===== src/rtl/unified_mem_arbiter_if.sv =====
`default_nettype none
// ============================================================================
// Module   : unified_mem_arbiter_if
// Purpose  : Fetch, data and memory-side signals of the unified memory arbiter.
// Revision : 1.0
// ============================================================================
interface unified_mem_arbiter_if #(
   parameter int ADDR_W = 64,
   parameter int DATA_W = 64
);
   logic              if_req;
   logic [ADDR_W-1:0] if_addr;
   logic [31:0]       if_rdata;
   logic              dm_read;
   logic              dm_write;
   logic [ADDR_W-1:0] dm_addr;
   logic [DATA_W-1:0] dm_wdata;
   logic [DATA_W-1:0] dm_rdata;
   logic              stall;
   logic              mem_req;
   logic              mem_we;
   logic [ADDR_W-1:0] mem_addr;
   logic [DATA_W-1:0] mem_wdata;
   logic [DATA_W-1:0] mem_rdata;
   logic              mem_ready;
   logic              mem_error;

   modport slave (
      input  if_req, if_addr, dm_read, dm_write, dm_addr, dm_wdata, mem_rdata, mem_ready,
      output if_rdata, dm_rdata, stall, mem_req, mem_we, mem_addr, mem_wdata, mem_error
   );

   modport master (
      output if_req, if_addr, dm_read, dm_write, dm_addr, dm_wdata, mem_rdata, mem_ready,
      input  if_rdata, dm_rdata, stall, mem_req, mem_we, mem_addr, mem_wdata, mem_error
   );
endinterface
`default_nettype wire


===== src/rtl/unified_mem_arbiter.sv =====
`default_nettype none
// ============================================================================
// Module   : unified_mem_arbiter
// Purpose  : Shares one single-ported memory between fetch and data access,
//            data first; optional wait timeout under MEM_TIMEOUT_EN.
// Revision : 1.0
// ============================================================================
module unified_mem_arbiter #(
   parameter int ADDR_W         = 64,
   parameter int DATA_W         = 64,
   parameter int TIMEOUT_CYCLES = 255
) (
   input  logic                 clk,
   input  logic                 reset,
   unified_mem_arbiter_if.slave bus
);
   typedef enum logic [1:0] {
      IDLE       = 2'd0,
      DATA_WAIT  = 2'd1,
      FETCH_WAIT = 2'd2
   } state_t;

   state_t            r_state, w_state_next;
   logic              r_mem_req, w_mem_req_next;
   logic              r_mem_we, w_mem_we_next;
   logic [ADDR_W-1:0] r_mem_addr, w_mem_addr_next;
   logic [DATA_W-1:0] r_mem_wdata, w_mem_wdata_next;
   logic [31:0]       r_if_rdata, w_if_rdata_next;
   logic [DATA_W-1:0] r_dm_rdata, w_dm_rdata_next;
   logic              r_if_done, w_if_done_next;
   logic              r_dm_done, w_dm_done_next;
   logic              w_dm_pend;
   logic              w_stall;
   logic              w_tmo_hit;

`ifdef MEM_TIMEOUT_EN
   localparam int CNT_W = $clog2(TIMEOUT_CYCLES + 1);

   logic [CNT_W-1:0] r_tmo_cnt;
   logic             r_mem_error;

   // Abort on the edge where the wait count would reach the limit.
   assign w_tmo_hit = (r_state != IDLE) && !bus.mem_ready &&
                      (r_tmo_cnt == CNT_W'(TIMEOUT_CYCLES - 1));

   always_ff @(posedge clk) begin
      if (reset) begin
         r_tmo_cnt   <= '0;
         r_mem_error <= 1'b0;
      end else begin
         if (r_state == IDLE)
            r_tmo_cnt <= '0;
         else if (!bus.mem_ready)
            r_tmo_cnt <= r_tmo_cnt + 1'b1;
         if (w_tmo_hit)
            r_mem_error <= 1'b1;
      end
   end

   assign bus.mem_error = r_mem_error;
`else
   assign w_tmo_hit     = 1'b0;
   assign bus.mem_error = 1'b0;
`endif

   always_ff @(posedge clk) begin
      if (reset) begin
         r_state     <= IDLE;
         r_mem_req   <= 1'b0;
         r_mem_we    <= 1'b0;
         r_mem_addr  <= '0;
         r_mem_wdata <= '0;
         r_if_rdata  <= '0;
         r_dm_rdata  <= '0;
         r_if_done   <= 1'b0;
         r_dm_done   <= 1'b0;
      end else begin
         r_state     <= w_state_next;
         r_mem_req   <= w_mem_req_next;
         r_mem_we    <= w_mem_we_next;
         r_mem_addr  <= w_mem_addr_next;
         r_mem_wdata <= w_mem_wdata_next;
         r_if_rdata  <= w_if_rdata_next;
         r_dm_rdata  <= w_dm_rdata_next;
         r_if_done   <= w_if_done_next;
         r_dm_done   <= w_dm_done_next;
      end
   end

   always_comb begin
      w_dm_pend        = bus.dm_read | bus.dm_write;
      w_stall          = (w_dm_pend & ~r_dm_done) | (bus.if_req & ~r_if_done);
      w_state_next     = r_state;
      w_mem_req_next   = r_mem_req;
      w_mem_we_next    = r_mem_we;
      w_mem_addr_next  = r_mem_addr;
      w_mem_wdata_next = r_mem_wdata;
      w_if_rdata_next  = r_if_rdata;
      w_dm_rdata_next  = r_dm_rdata;
      w_if_done_next   = r_if_done;
      w_dm_done_next   = r_dm_done;

      case (r_state)
         IDLE: begin
            if (w_dm_pend && !r_dm_done) begin
               w_state_next     = DATA_WAIT;
               w_mem_req_next   = 1'b1;
               w_mem_we_next    = bus.dm_write;
               w_mem_addr_next  = bus.dm_addr;
               w_mem_wdata_next = bus.dm_wdata;
            end else if (bus.if_req && !r_if_done) begin
               w_state_next    = FETCH_WAIT;
               w_mem_req_next  = 1'b1;
               w_mem_we_next   = 1'b0;
               w_mem_addr_next = bus.if_addr;
            end
         end
         DATA_WAIT, FETCH_WAIT: begin
            if (bus.mem_ready || w_tmo_hit) begin
               w_state_next   = IDLE;
               w_mem_req_next = 1'b0;
               // An aborted read returns zero rather than whatever is on the bus.
               if (r_state == DATA_WAIT) begin
                  w_dm_done_next = 1'b1;
                  if (!r_mem_we)
                     w_dm_rdata_next = bus.mem_ready ? bus.mem_rdata : '0;
               end else begin
                  w_if_done_next  = 1'b1;
                  w_if_rdata_next = bus.mem_ready ? bus.mem_rdata[31:0] : 32'd0;
               end
            end
         end
         default: w_state_next = IDLE;
      endcase

      // Pipeline advances on this edge, so the step's completions are retired.
      if (!w_stall) begin
         w_if_done_next = 1'b0;
         w_dm_done_next = 1'b0;
      end
   end

   assign bus.stall     = w_stall;
   assign bus.mem_req   = r_mem_req;
   assign bus.mem_we    = r_mem_we;
   assign bus.mem_addr  = r_mem_addr;
   assign bus.mem_wdata = r_mem_wdata;
   assign bus.if_rdata  = r_if_rdata;
   assign bus.dm_rdata  = r_dm_rdata;
endmodule
`default_nettype wire

===== src/flat_wrapper.sv =====
// flat-port wrapper written by rule: the top's interface ports become plain ports
module unified_mem_arbiter_flat 
#(
   parameter int ADDR_W         = 64,
   parameter int DATA_W         = 64,
   parameter int TIMEOUT_CYCLES = 255
)
  (clk, reset, bus_if_req, bus_if_addr, bus_dm_read, bus_dm_write, bus_dm_addr, bus_dm_wdata, bus_mem_rdata, bus_mem_ready, bus_if_rdata, bus_dm_rdata, bus_stall, bus_mem_req, bus_mem_we, bus_mem_addr, bus_mem_wdata, bus_mem_error);
  unified_mem_arbiter_if #(.ADDR_W(ADDR_W), .DATA_W(DATA_W)) bus_i ();
  input  logic clk;
  input  logic reset;
  input wire logic [$bits(bus_i.if_req)-1:0] bus_if_req;
  input wire logic [$bits(bus_i.if_addr)-1:0] bus_if_addr;
  input wire logic [$bits(bus_i.dm_read)-1:0] bus_dm_read;
  input wire logic [$bits(bus_i.dm_write)-1:0] bus_dm_write;
  input wire logic [$bits(bus_i.dm_addr)-1:0] bus_dm_addr;
  input wire logic [$bits(bus_i.dm_wdata)-1:0] bus_dm_wdata;
  input wire logic [$bits(bus_i.mem_rdata)-1:0] bus_mem_rdata;
  input wire logic [$bits(bus_i.mem_ready)-1:0] bus_mem_ready;
  output wire logic [$bits(bus_i.if_rdata)-1:0] bus_if_rdata;
  output wire logic [$bits(bus_i.dm_rdata)-1:0] bus_dm_rdata;
  output wire logic [$bits(bus_i.stall)-1:0] bus_stall;
  output wire logic [$bits(bus_i.mem_req)-1:0] bus_mem_req;
  output wire logic [$bits(bus_i.mem_we)-1:0] bus_mem_we;
  output wire logic [$bits(bus_i.mem_addr)-1:0] bus_mem_addr;
  output wire logic [$bits(bus_i.mem_wdata)-1:0] bus_mem_wdata;
  output wire logic [$bits(bus_i.mem_error)-1:0] bus_mem_error;
  assign bus_i.if_req = bus_if_req;
  assign bus_i.if_addr = bus_if_addr;
  assign bus_i.dm_read = bus_dm_read;
  assign bus_i.dm_write = bus_dm_write;
  assign bus_i.dm_addr = bus_dm_addr;
  assign bus_i.dm_wdata = bus_dm_wdata;
  assign bus_i.mem_rdata = bus_mem_rdata;
  assign bus_i.mem_ready = bus_mem_ready;
  assign bus_if_rdata = bus_i.if_rdata;
  assign bus_dm_rdata = bus_i.dm_rdata;
  assign bus_stall = bus_i.stall;
  assign bus_mem_req = bus_i.mem_req;
  assign bus_mem_we = bus_i.mem_we;
  assign bus_mem_addr = bus_i.mem_addr;
  assign bus_mem_wdata = bus_i.mem_wdata;
  assign bus_mem_error = bus_i.mem_error;
  unified_mem_arbiter #(.ADDR_W(ADDR_W), .DATA_W(DATA_W), .TIMEOUT_CYCLES(TIMEOUT_CYCLES)) u_core (.clk(clk), .reset(reset), .bus(bus_i));
endmodule

===== config.mk =====
export PLATFORM = asap7
export DESIGN_NAME = unified_mem_arbiter_flat
export DESIGN_NICKNAME = d
export VERILOG_FILES = /design/src/rtl/unified_mem_arbiter_if.sv /design/src/rtl/unified_mem_arbiter.sv /design/src/flat_wrapper.sv
export SDC_FILE = /design/constraint.sdc
export NUM_CORES = 1
export LEC_CHECK = 0
export BUFFER_PORTS_ARGS = -buffer_cell BUFx2_ASAP7_75t_R
export CORE_ASPECT_RATIO = 0.5
export CORE_MARGIN = 2.5
export CORE_UTILIZATION = 30
export CORNER = TC
export DETAILED_ROUTE_END_ITERATION = 8
export PLACE_DENSITY_LB_ADDON = 0.25
export SLEW_MARGIN = 40
export SYNTH_ARGS = -nofsm -noshare
export SYNTH_HDL_FRONTEND = slang
export SYNTH_SLANG_ARGS = --single-unit

===== constraint.sdc =====
# times in ps, capacitances in fF
create_clock -name clk -period 585 [get_ports clk]
set_clock_uncertainty 5 [all_clocks]
set_input_delay 117 -clock clk [delete_from_list [all_inputs] [get_ports clk]]
set_output_delay 117 -clock clk [all_outputs]
set_load 1 [all_outputs]

==> metrics.md, run 1 <==
| Metric | Value |
|---|---|
| Highest Clock Rate | `2550 MHz` |
| Gpl congestion | `0.554` |
| Die outline area | `857 µm²` |
| Number of failing hold endpoints at the final stage | `0` |
| Worst slack at placement | `148 ps` |
| Insertion delay to the later sink of the worst-skew pair | `85 ps` |
| Synth top area share | `38.7%` |
| Maximum clock path buffer count | `3` |
| M3 wirelength from detailed routing | `2.89 mm` |
| Global-route wire length before repair | `8.42 mm` |
| Final setup violation count | `0` |
| Overflow after GRT | `0` |
| Total power consumption of the routed design | `1.30 mW` |
| Clock-pin slew on the worst setup and hold paths | `20 ps` |
| Largest vdd supply drop | `2460 µV` |
| Synth cell types | `26` |
| Post-Place Cells | `1799` |
| Share of the core filled with cells | `36.9%` |
| Proportion of synthesized flip-flops having asynchronous set or reset | `0%` |
| Buffers on Ports | `488` |
| Worst setup slack after layout | `193 ps` |
| CTS H-tree depth | `1` |
| Average cell area after synthesis | `0.135 µm²` |
| Class of the tightest hold or removal check | `flop to flop` |
| R2R Path Start | `u_core.r_state[0]` |
| Largest fanout on the critical path | `22` |
| Number of synthesized register bits | `230` |
| Detailed placer's ending HPWL | `4.46 mm` |
| Final antenna diode count | `0` |
| Post-synth design cell area | `173 µm²` |
| Min-delay src | `u_core.bus.if_rdata[30]` |
| Net count of the mapped netlist | `1544` |
| Num CTS Buffers | `14` |
| Post-Route Setup TNS | `0 ps` |
| Number of standard cells in the final layout excluding fillers | `1827` |
| Ratio of routed vias to standard cells | `7.60` |
| Worst-margin pin slew | `192 ps` |
| Cell chosen for the clock root | `BUFx8` |
| CTS Hold Bufs | `0` |
| Die span in y | `22.0 µm` |
| Aggregate global-route resource usage | `8.04%` |
| Number of cells traversed by the worst register-to-register path | `5` |
| Worst Path Required | `646 ps` |
| Critical Path Source Type | `flop` |
| I/O pins | `490` |
| Sequential fraction of the synthesis area | `38.7%` |
| Detailed-routing wirelength on M2 | `1.78 mm` |
| RSZ-0062 raised after global routing | `false` |
| Number of cells on the worst hold path | `1` |
| Most numerous cell in the Yosys netlist | `INVx1` |
| Internal reg-to-reg setup slack | `193 ps` |
| Area growth from synthesis to final layout | `21.0%` |
| Top_reg_cell synth | `DFFHQNx1` |
| Starting density of the core | `30.5%` |
| Remaining routing DRC violations | `0` |
| Drt initial violations | `295` |
| M4 Usage GRT | `2.06%` |
| Crit Path Category | `flop to flop` |
| Fraction of layout cells with a size suffix above 1 | `48.8%` |
| Antenna-violating nets left | `0` |
| Count of cells resized by post-cts repair | `0` |
| Number of optimization iterations in the first detailed-route pass | `4` |
| Critical Path Sink Type | `flop` |
| Wire length per cell | `3.33 µm` |
| Slew headroom | `39.9%` |
| Setup repair bufs after CTS | `0` |
| TritonCTS clock tree | `done` |
| Global routing usage on M2 | `13.4%` |
| Result of the run | `finished, final reports clean` |
| M3 usage in global routing | `16.5%` |
| Post-route minimum period | `392 ps` |
| Routed M4 length | `327 µm` |
| Count of pins over their slew limit | `0` |
| Sum of routed wire length over all layers | `6.09 mm` |
| Number of sinks handled by clock tree synthesis | `230` |
| Area contributors post-synth | `DFFHQNx1 39%, OA211x2 13%, AOI211x1 9.7%` |
| Pin count of the biggest net entering global routing | `98` |
| Period utilisation layout | `67.0%` |
| Hold Path End | `u_core.bus.if_rdata[30]` |
| Busiest layer in global routing | `M3` |
| Filler cell count in the final layout | `2873` |
| Critical register-to-register path endpoint | `u_core.bus.if_rdata[1]` |
| Top cell types by occurrence after synthesis | `291 x INVx1, 230 x DFFHQNx1, 194 x OA211x2` |
| Total via count in the routed design | `13900` |
| Power Dens Cells | `6210 mW/mm²` |
| Yosys warning count | `1` |
| Standby leakage power | `173 nW` |
| Row cnt | `62` |
| Data arrival time of the critical path | `453 ps` |
| Library cell with the largest summed area after synthesis | `DFFHQNx1` |
| DIE WIDTH | `39.0 µm` |
| Nets | `1926` |
| Number of instances in the synthesized netlist | `1282` |
| Vias in the first global route | `12800` |
| Max-capacitance violation count | `0` |
| Core Area | `568 µm²` |
cells by family after synthesis:
kind of cell	after synthesis	share of synthesized area (%)
flops	230	38.7
buf+inv	448	15.8
compound gates	427	35.2
other cells	1	0.0253
simple gates	176	10.3
critical path: stages, from the launching register on:
cell and delay [ps]:
DFFHQNx1 119, BUFx6f 51, INVx2 12, OR3x1 71, BUFx3 62, AOI211x1 22
cell usage in the layout, fill, tap and decap left out, drive strengths merged, types with 2 or more instances in the layout:
cell,synthesis,final
AND2,2,2
INV,294,295
AND5,64,64
OR3,67,67
AND4,35,35
AO211,64,64
DFFHQN,230,230
OA211,194,194
AO21,67,67
AOI211,96,96
OA21,3,3
BUF,154,542
NAND2,3,3
AOI21,2,2
NOR2,3,3
per-stage QoR:
step	hold WS (ps)	instance area, µm²
after CTS	53.8	208
after global placement	53.4	202
after global routing	54.6	209
final	52.8	209
after detailed placement	53.1	202
after floorplan	51.6	173
routing by layer:
| metal | vias up | share of wire (%) |
|---|---|---|
| M2 | 7278 | 29 |
| M4 | 547 | 5.4 |
| M6 | 0 | 0 |
| M1 | 5278 | - |
| M5 | 0 | 18 |
| M3 | 788 | 47 |
| M7 | - | 0 |
cell type report:
class / count / area (µm²) / area share [%]
Tie cell: 1 / 0.0437 / 0.0209
Clock inverter: 1 / 0.102 / 0.0487
Tap cell: 156 / 4.55 / 2.17
Multi-Input combinational cell: 603 / 78.7 / 37.6
Timing Repair Buffer: 520 / 40.8 / 19.5
Sequential cell: 230 / 67.1 / 32.0
Inverter: 294 / 12.9 / 6.17
Clock buffer: 22 / 5.19 / 2.48
state kept, by name, summed over array words and instances (netlist names):
signal	cells
u_core.bus.dm_rdata	64
u_core.bus.mem_addr	64
u_core.bus.mem_wdata	64
u_core.bus.if_rdata	32
u_core.r_state	2
u_core.bus.mem_req	1
u_core.bus.mem_we	1
u_core.r_dm_done	1
u_core.r_if_done	1
worst max-delay path by stage:
| stage | startpoint | to | slack [ps] |
|---|---|---|---|
| 2_1_floorplan | bus_dm_read | bus_stall | 275 |
| 3_3_place_gp | bus_dm_write | u_core.bus.mem_wdata[59] | 121 |
| 3_5_place_dp | bus_dm_write | u_core.bus.mem_addr[40] | 148 |
| 4_1_cts | u_core.r_dm_done | bus_stall | 194 |
| 5_1_grt | u_core.r_state[0] | u_core.bus.if_rdata[6] | 177 |
| 6_report | u_core.r_state[0] | u_core.bus.if_rdata[1] | 193 |
where the power goes:
part	total, mW	switching [mW]	internal (mW)
Clock	0.352	0.170	0.183
Sequential	0.566	0.0215	0.545
Combinational	0.383	0.190	0.193
No activity file was read; power rests on OpenSTA's default activity.
==> run 2: changes to the inputs <==
==> constraint.sdc (replaced) <==
# times in ps, capacitances in fF
create_clock -name clk -period 320 [get_ports clk]
set_clock_uncertainty 5 [all_clocks]
set_input_delay 64 -clock clk [delete_from_list [all_inputs] [get_ports clk]]
set_output_delay 64 -clock clk [all_outputs]
set_load 1 [all_outputs]
==> metrics.md, run 2 (same netlist as run 1, synthesis figures left out) <==
| Metric | Value |
|---|---|
| Number of failing hold endpoints at the final stage | `0 (unchanged)` |
| Cell chosen for the clock root | `BUFx8 (unchanged)` |
| Critical Path Source Type | `flop (unchanged)` |
| Fraction of layout cells with a size suffix above 1 | `49.0% (was 48.8%)` |
| Worst-margin pin slew | `182 ps (was 192 ps)` |
| Maximum clock path buffer count | `3 (unchanged)` |
| Power Dens Cells | `11400 mW/mm² (was 6210 mW/mm²)` |
| Area growth from synthesis to final layout | `21.0% (about the same)` |
| Hold Worst Slack | `22.4 ps (was 52.8 ps)` |
| Remaining routing DRC violations | `0 (unchanged)` |
| Result of the run | `complete, but fails checks (was finished, final reports clean)` |
| Share of total power in sequential cells | `43.0% (was 43.5%)` |
| Switch Pwr | `0.706 mW (was 0.381 mW)` |
| Die span in y | `22.0 µm (unchanged)` |
| RSZ-0062 raised after global routing | `false (unchanged)` |
| Period utilisation layout | `100% (was 67.0%)` |
| TritonCTS clock tree | `done (unchanged)` |
| Num CTS Buffers | `14 (unchanged)` |
| Row cnt | `62 (unchanged)` |
| Global-route wire length before repair | `8.56 mm (was 8.42 mm)` |
| Buffers on Ports | `488 (unchanged)` |
| Gpl congestion | `0.550 (was 0.554)` |
| Worst Path Required | `382 ps (was 646 ps)` |
| Crit Path Category | `flop to flop (unchanged)` |
| Data arrival time of the critical path | `383 ps (was 453 ps)` |
| Detailed-routing wirelength on M2 | `1.85 mm (was 1.78 mm)` |
| Count of pins over their slew limit | `0 (unchanged)` |
| Cell-internal power | `1.69 mW (was 0.920 mW)` |
| Nets | `1932 (was 1926)` |
| Antenna-violating nets left | `0 (unchanged)` |
| Post-route minimum period | `321 ps (was 392 ps)` |
| Starting density of the core | `30.5% (unchanged)` |
| Slew headroom | `43.2% (was 39.9%)` |
| Sum of routed wire length over all layers | `6.13 mm (was 6.09 mm)` |
| Class of the tightest hold or removal check | `input pin to flop (was flop to flop)` |
| Violations in the final reports | `setup timing` |
| Ratio of routed vias to standard cells | `7.59 (was 7.60)` |
| Filler cell count in the final layout | `2993 (was 2873)` |
| Total via count in the routed design | `13900 (about the same)` |
| Worst setup slack after layout | `-1.06 ps (was 193 ps)` |
| Drt initial violations | `321 (was 295)` |
| Number of sinks handled by clock tree synthesis | `230 (unchanged)` |
| Aggregate global-route resource usage | `8.18% (was 8.04%)` |
| Insertion delay to the later sink of the worst-skew pair | `83 ps (was 85 ps)` |
| Critical Path Sink Type | `flop (unchanged)` |
| Pin count of the biggest net entering global routing | `99 (was 98)` |
| Most frequent cells in the layout | `488 x BUFx2, 290 x INVx1, 227 x DFFHQNx1, 194 x OA211x2, 96 x AOI211x1 (was 489 x BUFx2, 290 x INVx1, 227 x DFFHQNx1, 194 x OA211x2, 96 x AOI211x1)` |
| Largest fanout on the critical path | `57 (was 22)` |
| Highest Clock Rate | `3110 MHz (was 2550 MHz)` |
| Clock-pin slew on the worst setup and hold paths | `17 ps (was 20 ps)` |
| Switch share | `29.4% (was 29.3%)` |
| Routed M4 length | `331 µm (was 327 µm)` |
| Overflow after GRT | `0 (unchanged)` |
| CTS Hold Bufs | `0 (unchanged)` |
| CTS H-tree depth | `1 (unchanged)` |
| Core Area | `568 µm² (unchanged)` |
| Combinational group share of total power | `29.1% (was 29.4%)` |
| Leading cell type in the layout, fill and taps excluded | `BUFx2 (unchanged)` |
| Standby leakage power | `174 nW (was 173 nW)` |
| Max-capacitance violation count | `0 (unchanged)` |
| Die outline area | `857 µm² (unchanged)` |
| Final setup violation count | `4 (was 0)` |
| Part of the total power dissipated in the clock network | `27.9% (was 27.0%)` |
| Detailed placer's ending HPWL | `4.53 mm (was 4.46 mm)` |
| Share of the core filled with cells | `36.9% (about the same)` |
| DIE WIDTH | `39.0 µm (unchanged)` |
| Final antenna diode count | `0 (unchanged)` |
| Largest vdd supply drop | `4680 µV (was 2460 µV)` |
| Number of optimization iterations in the first detailed-route pass | `4 (unchanged)` |
| M3 wirelength from detailed routing | `2.82 mm (was 2.89 mm)` |
| Wire length per cell | `3.34 µm (was 3.33 µm)` |
| Vias in the first global route | `13200 (was 12800)` |
| I/O pins | `490 (unchanged)` |
## run 2: layer usage
| layer | share of wire [%] | up-vias | global-route usage [%] |
|---|---|---|---|
| M1 | - | 5290 | - |
| M2 | 30 | 7340 | 13.6 |
| M3 | 46 | 727 | 16.4 |
| M4 | 5.4 | 550 | 2.42 |
| M5 | 18 | 0 | 8.18 |
| M6 | 0 | 0 | 0 |
| M7 | 0 | - | 0 |
## run 2: power groups by stage
stage          Clock, mW  Sequential (mW)  Combinational [mW]
5_1_grt            0.702             1.03               0.739
3_5_place_dp           0             1.06               0.707
6_report           0.669             1.03               0.697
4_1_cts            0.677             1.03               0.710
2_1_floorplan          0             1.06               0.508
3_3_place_gp           0             1.06               0.707
## run 2: layout make-up
cell class / instances / area (µm²) / area share, %
Tap cell: 156 / 4.55 / 2.17
Timing Repair Buffer: 526 / 40.5 / 19.4
Clock buffer: 21 / 5.29 / 2.53
Tie cell: 1 / 0.0437 / 0.0209
Multi-Input combinational cell: 603 / 78.7 / 37.6
Sequential cell: 230 / 67.1 / 32.0
Inverter: 294 / 12.9 / 6.17
Clock inverter: 2 / 0.233 / 0.111
## run 2: worst paths after layout
check | slack, ps | to | startpoint | cells past startpoint
worst max-delay path | -1 | u_core.bus.mem_addr[15] | u_core.r_dm_done | 5
worst min-delay path | 22 | u_core.r_dm_done | bus_mem_ready | 4
worst max register to register | -1 | u_core.bus.mem_addr[15] | u_core.r_dm_done | 5
worst min register to register | 53 | u_core.bus.dm_rdata[61] | u_core.bus.dm_rdata[61] | 1
## run 2: repair_timing
item,CTS,global route
setup endpoints to repair,1,1
resized for setup,0,1
setup buffers,2,0
cloned,0,0
## run 2: through the flow
| step | TNS [ps] | instance area (µm²) | setup slack, ps | std cells | power (mW) |
|---|---|---|---|---|---|
| 2_1_floorplan | 0 | 173 | 89.2 | 1282 | 1.57 |
| 3_3_place_gp | 0 | 204 | 23.5 | 1808 | 1.77 |
| 3_5_place_dp | 0 | 204 | 27.3 | 1808 | 1.77 |
| 4_1_cts | 0 | 209 | 5.82 | 1833 | 2.42 |
| 5_1_grt | 0 | 209 | 1.54 | 1833 | 2.48 |
| 6_report | -1.74 | 209 | -1.06 | 1833 | 2.40 |
## run 2: critical path, cell delays in order, from the launching register on
cell	delay, ps
DFFHQNx2	64
BUFx3	31
OA21x2	46
BUFx24	39
AO211x2	53
OA211x2	26
==> run 3: changes to the inputs <==
==> constraint.sdc (replaced) <==
# times in ps, capacitances in fF
create_clock -name clk -period 320 [get_ports clk]
set_clock_uncertainty 5 [all_clocks]
set_input_delay 48 -clock clk [delete_from_list [all_inputs] [get_ports clk]]
set_output_delay 48 -clock clk [all_outputs]
set_load 1 [all_outputs]
==> metrics.md, run 3 (same netlist as run 1, synthesis figures left out) <==
| Metric | Value |
|---|---|
| Period utilisation layout | `93.6% (was 100%)` |
| Post-route minimum period | `300 ps (was 321 ps)` |
| RSZ-0062 raised after global routing | `false (unchanged)` |
| Antenna-violating nets left | `0 (unchanged)` |
| Most frequent cells in the layout | `492 x BUFx2, 290 x INVx1, 227 x DFFHQNx1, 194 x OA211x2, 96 x AOI211x1 (was 488 x BUFx2, 290 x INVx1, 227 x DFFHQNx1, 194 x OA211x2, 96 x AOI211x1)` |
| Core Area | `568 µm² (unchanged)` |
| Die outline area | `857 µm² (unchanged)` |
| Highest Clock Rate | `3340 MHz (was 3110 MHz)` |
| Data arrival time of the critical path | `247 ps (was 383 ps)` |
| Number of sinks handled by clock tree synthesis | `230 (unchanged)` |
| Aggregate global-route resource usage | `8.17% (was 8.18%)` |
| Max-capacitance violation count | `0 (unchanged)` |
| Nets | `1926 (was 1932)` |
| Overflow after GRT | `0 (unchanged)` |
| Vias in the first global route | `13000 (was 13200)` |
| Pin count of the biggest net entering global routing | `98 (was 99)` |
| Number of cells on the worst hold path | `3 (was 4)` |
| Die span in y | `22.0 µm (unchanged)` |
| Largest vdd supply drop | `4520 µV (was 4680 µV)` |
| Ratio of routed vias to standard cells | `7.58 (was 7.59)` |
| Total power consumption of the routed design | `2.43 mW (was 2.40 mW)` |
| Cell chosen for the clock root | `BUFx8 (unchanged)` |
| Clock-pin slew on the worst setup and hold paths | `19 ps (was 17 ps)` |
| Drt initial violations | `245 (was 321)` |
| Critical Path Source | `u_core.r_dm_done (unchanged)` |
| Crit Path Category | `flop to output pin (was flop to flop)` |
| Detailed placer's ending HPWL | `4.44 mm (was 4.53 mm)` |
| Wire length per cell | `3.36 µm (was 3.34 µm)` |
| Post-Route Setup TNS | `0 ps (was -1.74 ps)` |
| Critical Path Source Type | `flop (unchanged)` |
| I/O pins | `490 (unchanged)` |
| Multi-input combinational cell area | `78.7 µm² (unchanged)` |
| Final antenna diode count | `0 (unchanged)` |
| Min-delay src | `bus_dm_wdata[38] (was bus_mem_ready)` |
| Starting density of the core | `30.5% (unchanged)` |
| Class of the tightest hold or removal check | `input pin to flop (unchanged)` |
| Hold Worst Slack | `7.22 ps (was 22.4 ps)` |
| Remaining routing DRC violations | `0 (unchanged)` |
| Num CTS Buffers | `14 (unchanged)` |
| Slew headroom | `41.7% (was 43.2%)` |
| Count of pins over their slew limit | `0 (unchanged)` |
| R2R Path Start | `u_core.r_dm_done (unchanged)` |
| Number of failing hold endpoints at the final stage | `0 (unchanged)` |
| Number of cells traversed by the worst register-to-register path | `5 (unchanged)` |
| Global-route wire length before repair | `8.55 mm (was 8.56 mm)` |
| Total via count in the routed design | `13900 (about the same)` |
| Result of the run | `finished, final reports clean (was complete, but fails checks)` |
| Filler cell count in the final layout | `2886 (was 2993)` |
| Worst Path Required | `267 ps (was 382 ps)` |
| Gpl congestion | `0.558 (was 0.550)` |
| Fraction of layout cells with a size suffix above 1 | `48.8% (was 49.0%)` |
| Standby leakage power | `173 nW (was 174 nW)` |
| Row cnt | `62 (unchanged)` |
| TritonCTS clock tree | `done (unchanged)` |
| Critical Path Sink Type | `output pin (was flop)` |
| Number of optimization iterations in the first detailed-route pass | `4 (unchanged)` |
| Insertion delay to the later sink of the worst-skew pair | `85 ps (was 83 ps)` |
| DIE WIDTH | `39.0 µm (unchanged)` |
| Post-place instance area | `203 µm² (was 204 µm²)` |
| Maximum clock path buffer count | `3 (unchanged)` |
| Buffers on Ports | `488 (unchanged)` |
| Worst-margin pin slew | `187 ps (was 182 ps)` |
| Power Dens Cells | `11600 mW/mm² (was 11400 mW/mm²)` |
| CTS H-tree depth | `1 (unchanged)` |
| Final setup violation count | `0 (was 4)` |
| Post-route design area | `209 µm² (about the same)` |
| Area used by sequential logic in the layout | `67.1 µm² (unchanged)` |
| Sum of routed wire length over all layers | `6.14 mm (was 6.13 mm)` |
| Leading cell type in the layout, fill and taps excluded | `BUFx2 (unchanged)` |
| Largest fanout on the critical path | `35 (was 57)` |
| Area growth from synthesis to final layout | `20.8% (was 21.0%)` |
## run 3: changes by cell type in the layout (fill, tap and decap cells not counted)
cell | previous run | this run
BUFx10 | 4 | 3
BUFx12 | 0 | 1
BUFx2 | 488 | 492
BUFx24 | 1 | 2
BUFx3 | 17 | 12
BUFx4 | 0 | 1
BUFx4f | 2 | 0
BUFx6f | 20 | 16
CKINVDCx10 | 0 | 1
INVx6 | 2 | 0
## run 3: path summary, 6_finish.rpt
| path | endpoint | slack (ps) |
|---|---|---|
| setup reg to reg | u_core.bus.mem_wdata[18] | 20 |
| hold reg to reg | u_core.bus.if_rdata[3] | 53 |
| hold / removal | u_core.bus.mem_wdata[38] | 7 |
| setup / recovery | bus_stall | 20 |
## run 3: power breakdown
group,total (mW),internal (mW),switching (mW)
registers,1.03,0.996,0.0354
logic,0.693,0.344,0.349
clock network,0.705,0.382,0.323
## run 3: critical path, cell delays in order, from the launching register on
cell      delay (ps)
DFFHQNx2          62
OAI21x1           19
BUFx12            34
NAND2x1           21
BUFx2             25
## run 3: metal layers
| layer | part of all wire, % | routed length, µm | up-vias | track usage, % |
|---|---|---|---|---|
| M7 | 0 | 0 | - | 0 |
| M6 | 0 | 0 | 0 | 0 |
| M5 | 18 | 1130 | 0 | 8.08 |
| M4 | 5.9 | 360 | 545 | 2.47 |
| M3 | 46 | 2820 | 813 | 16.4 |
| M2 | 30 | 1820 | 7219 | 13.5 |
| M1 | - | - | 5278 | - |
## run 3: repair_timing
action                                 4_1_cts  5_1_grt
endpoints found under the hold margin        1        0
hold buffers                                 1        0
setup buffers                                2        0
gates resized for setup                      3        0
setup endpoints to repair                    1        0
## run 3: layout make-up
cell class	instances	share of cell area (%)
well taps	156	2.17
flip-flops and latches	230	32.1
multi-input cells	603	37.6
clock inverters	1	0.167
tie cells	1	0.0209
inverters	294	6.18
clock buffers	22	2.75
repair buffers	520	19.0
## run 3: per-stage QoR
step                      cells  setup WS (ps)  utilization, %
final                      1827           20.4            36.8
after global placement     1800           36.4            35.7
after global routing       1827           5.20            36.8
after detailed placement   1800           35.2            35.7
after floorplan            1282           89.2               -
after CTS                  1827           11.0            36.8
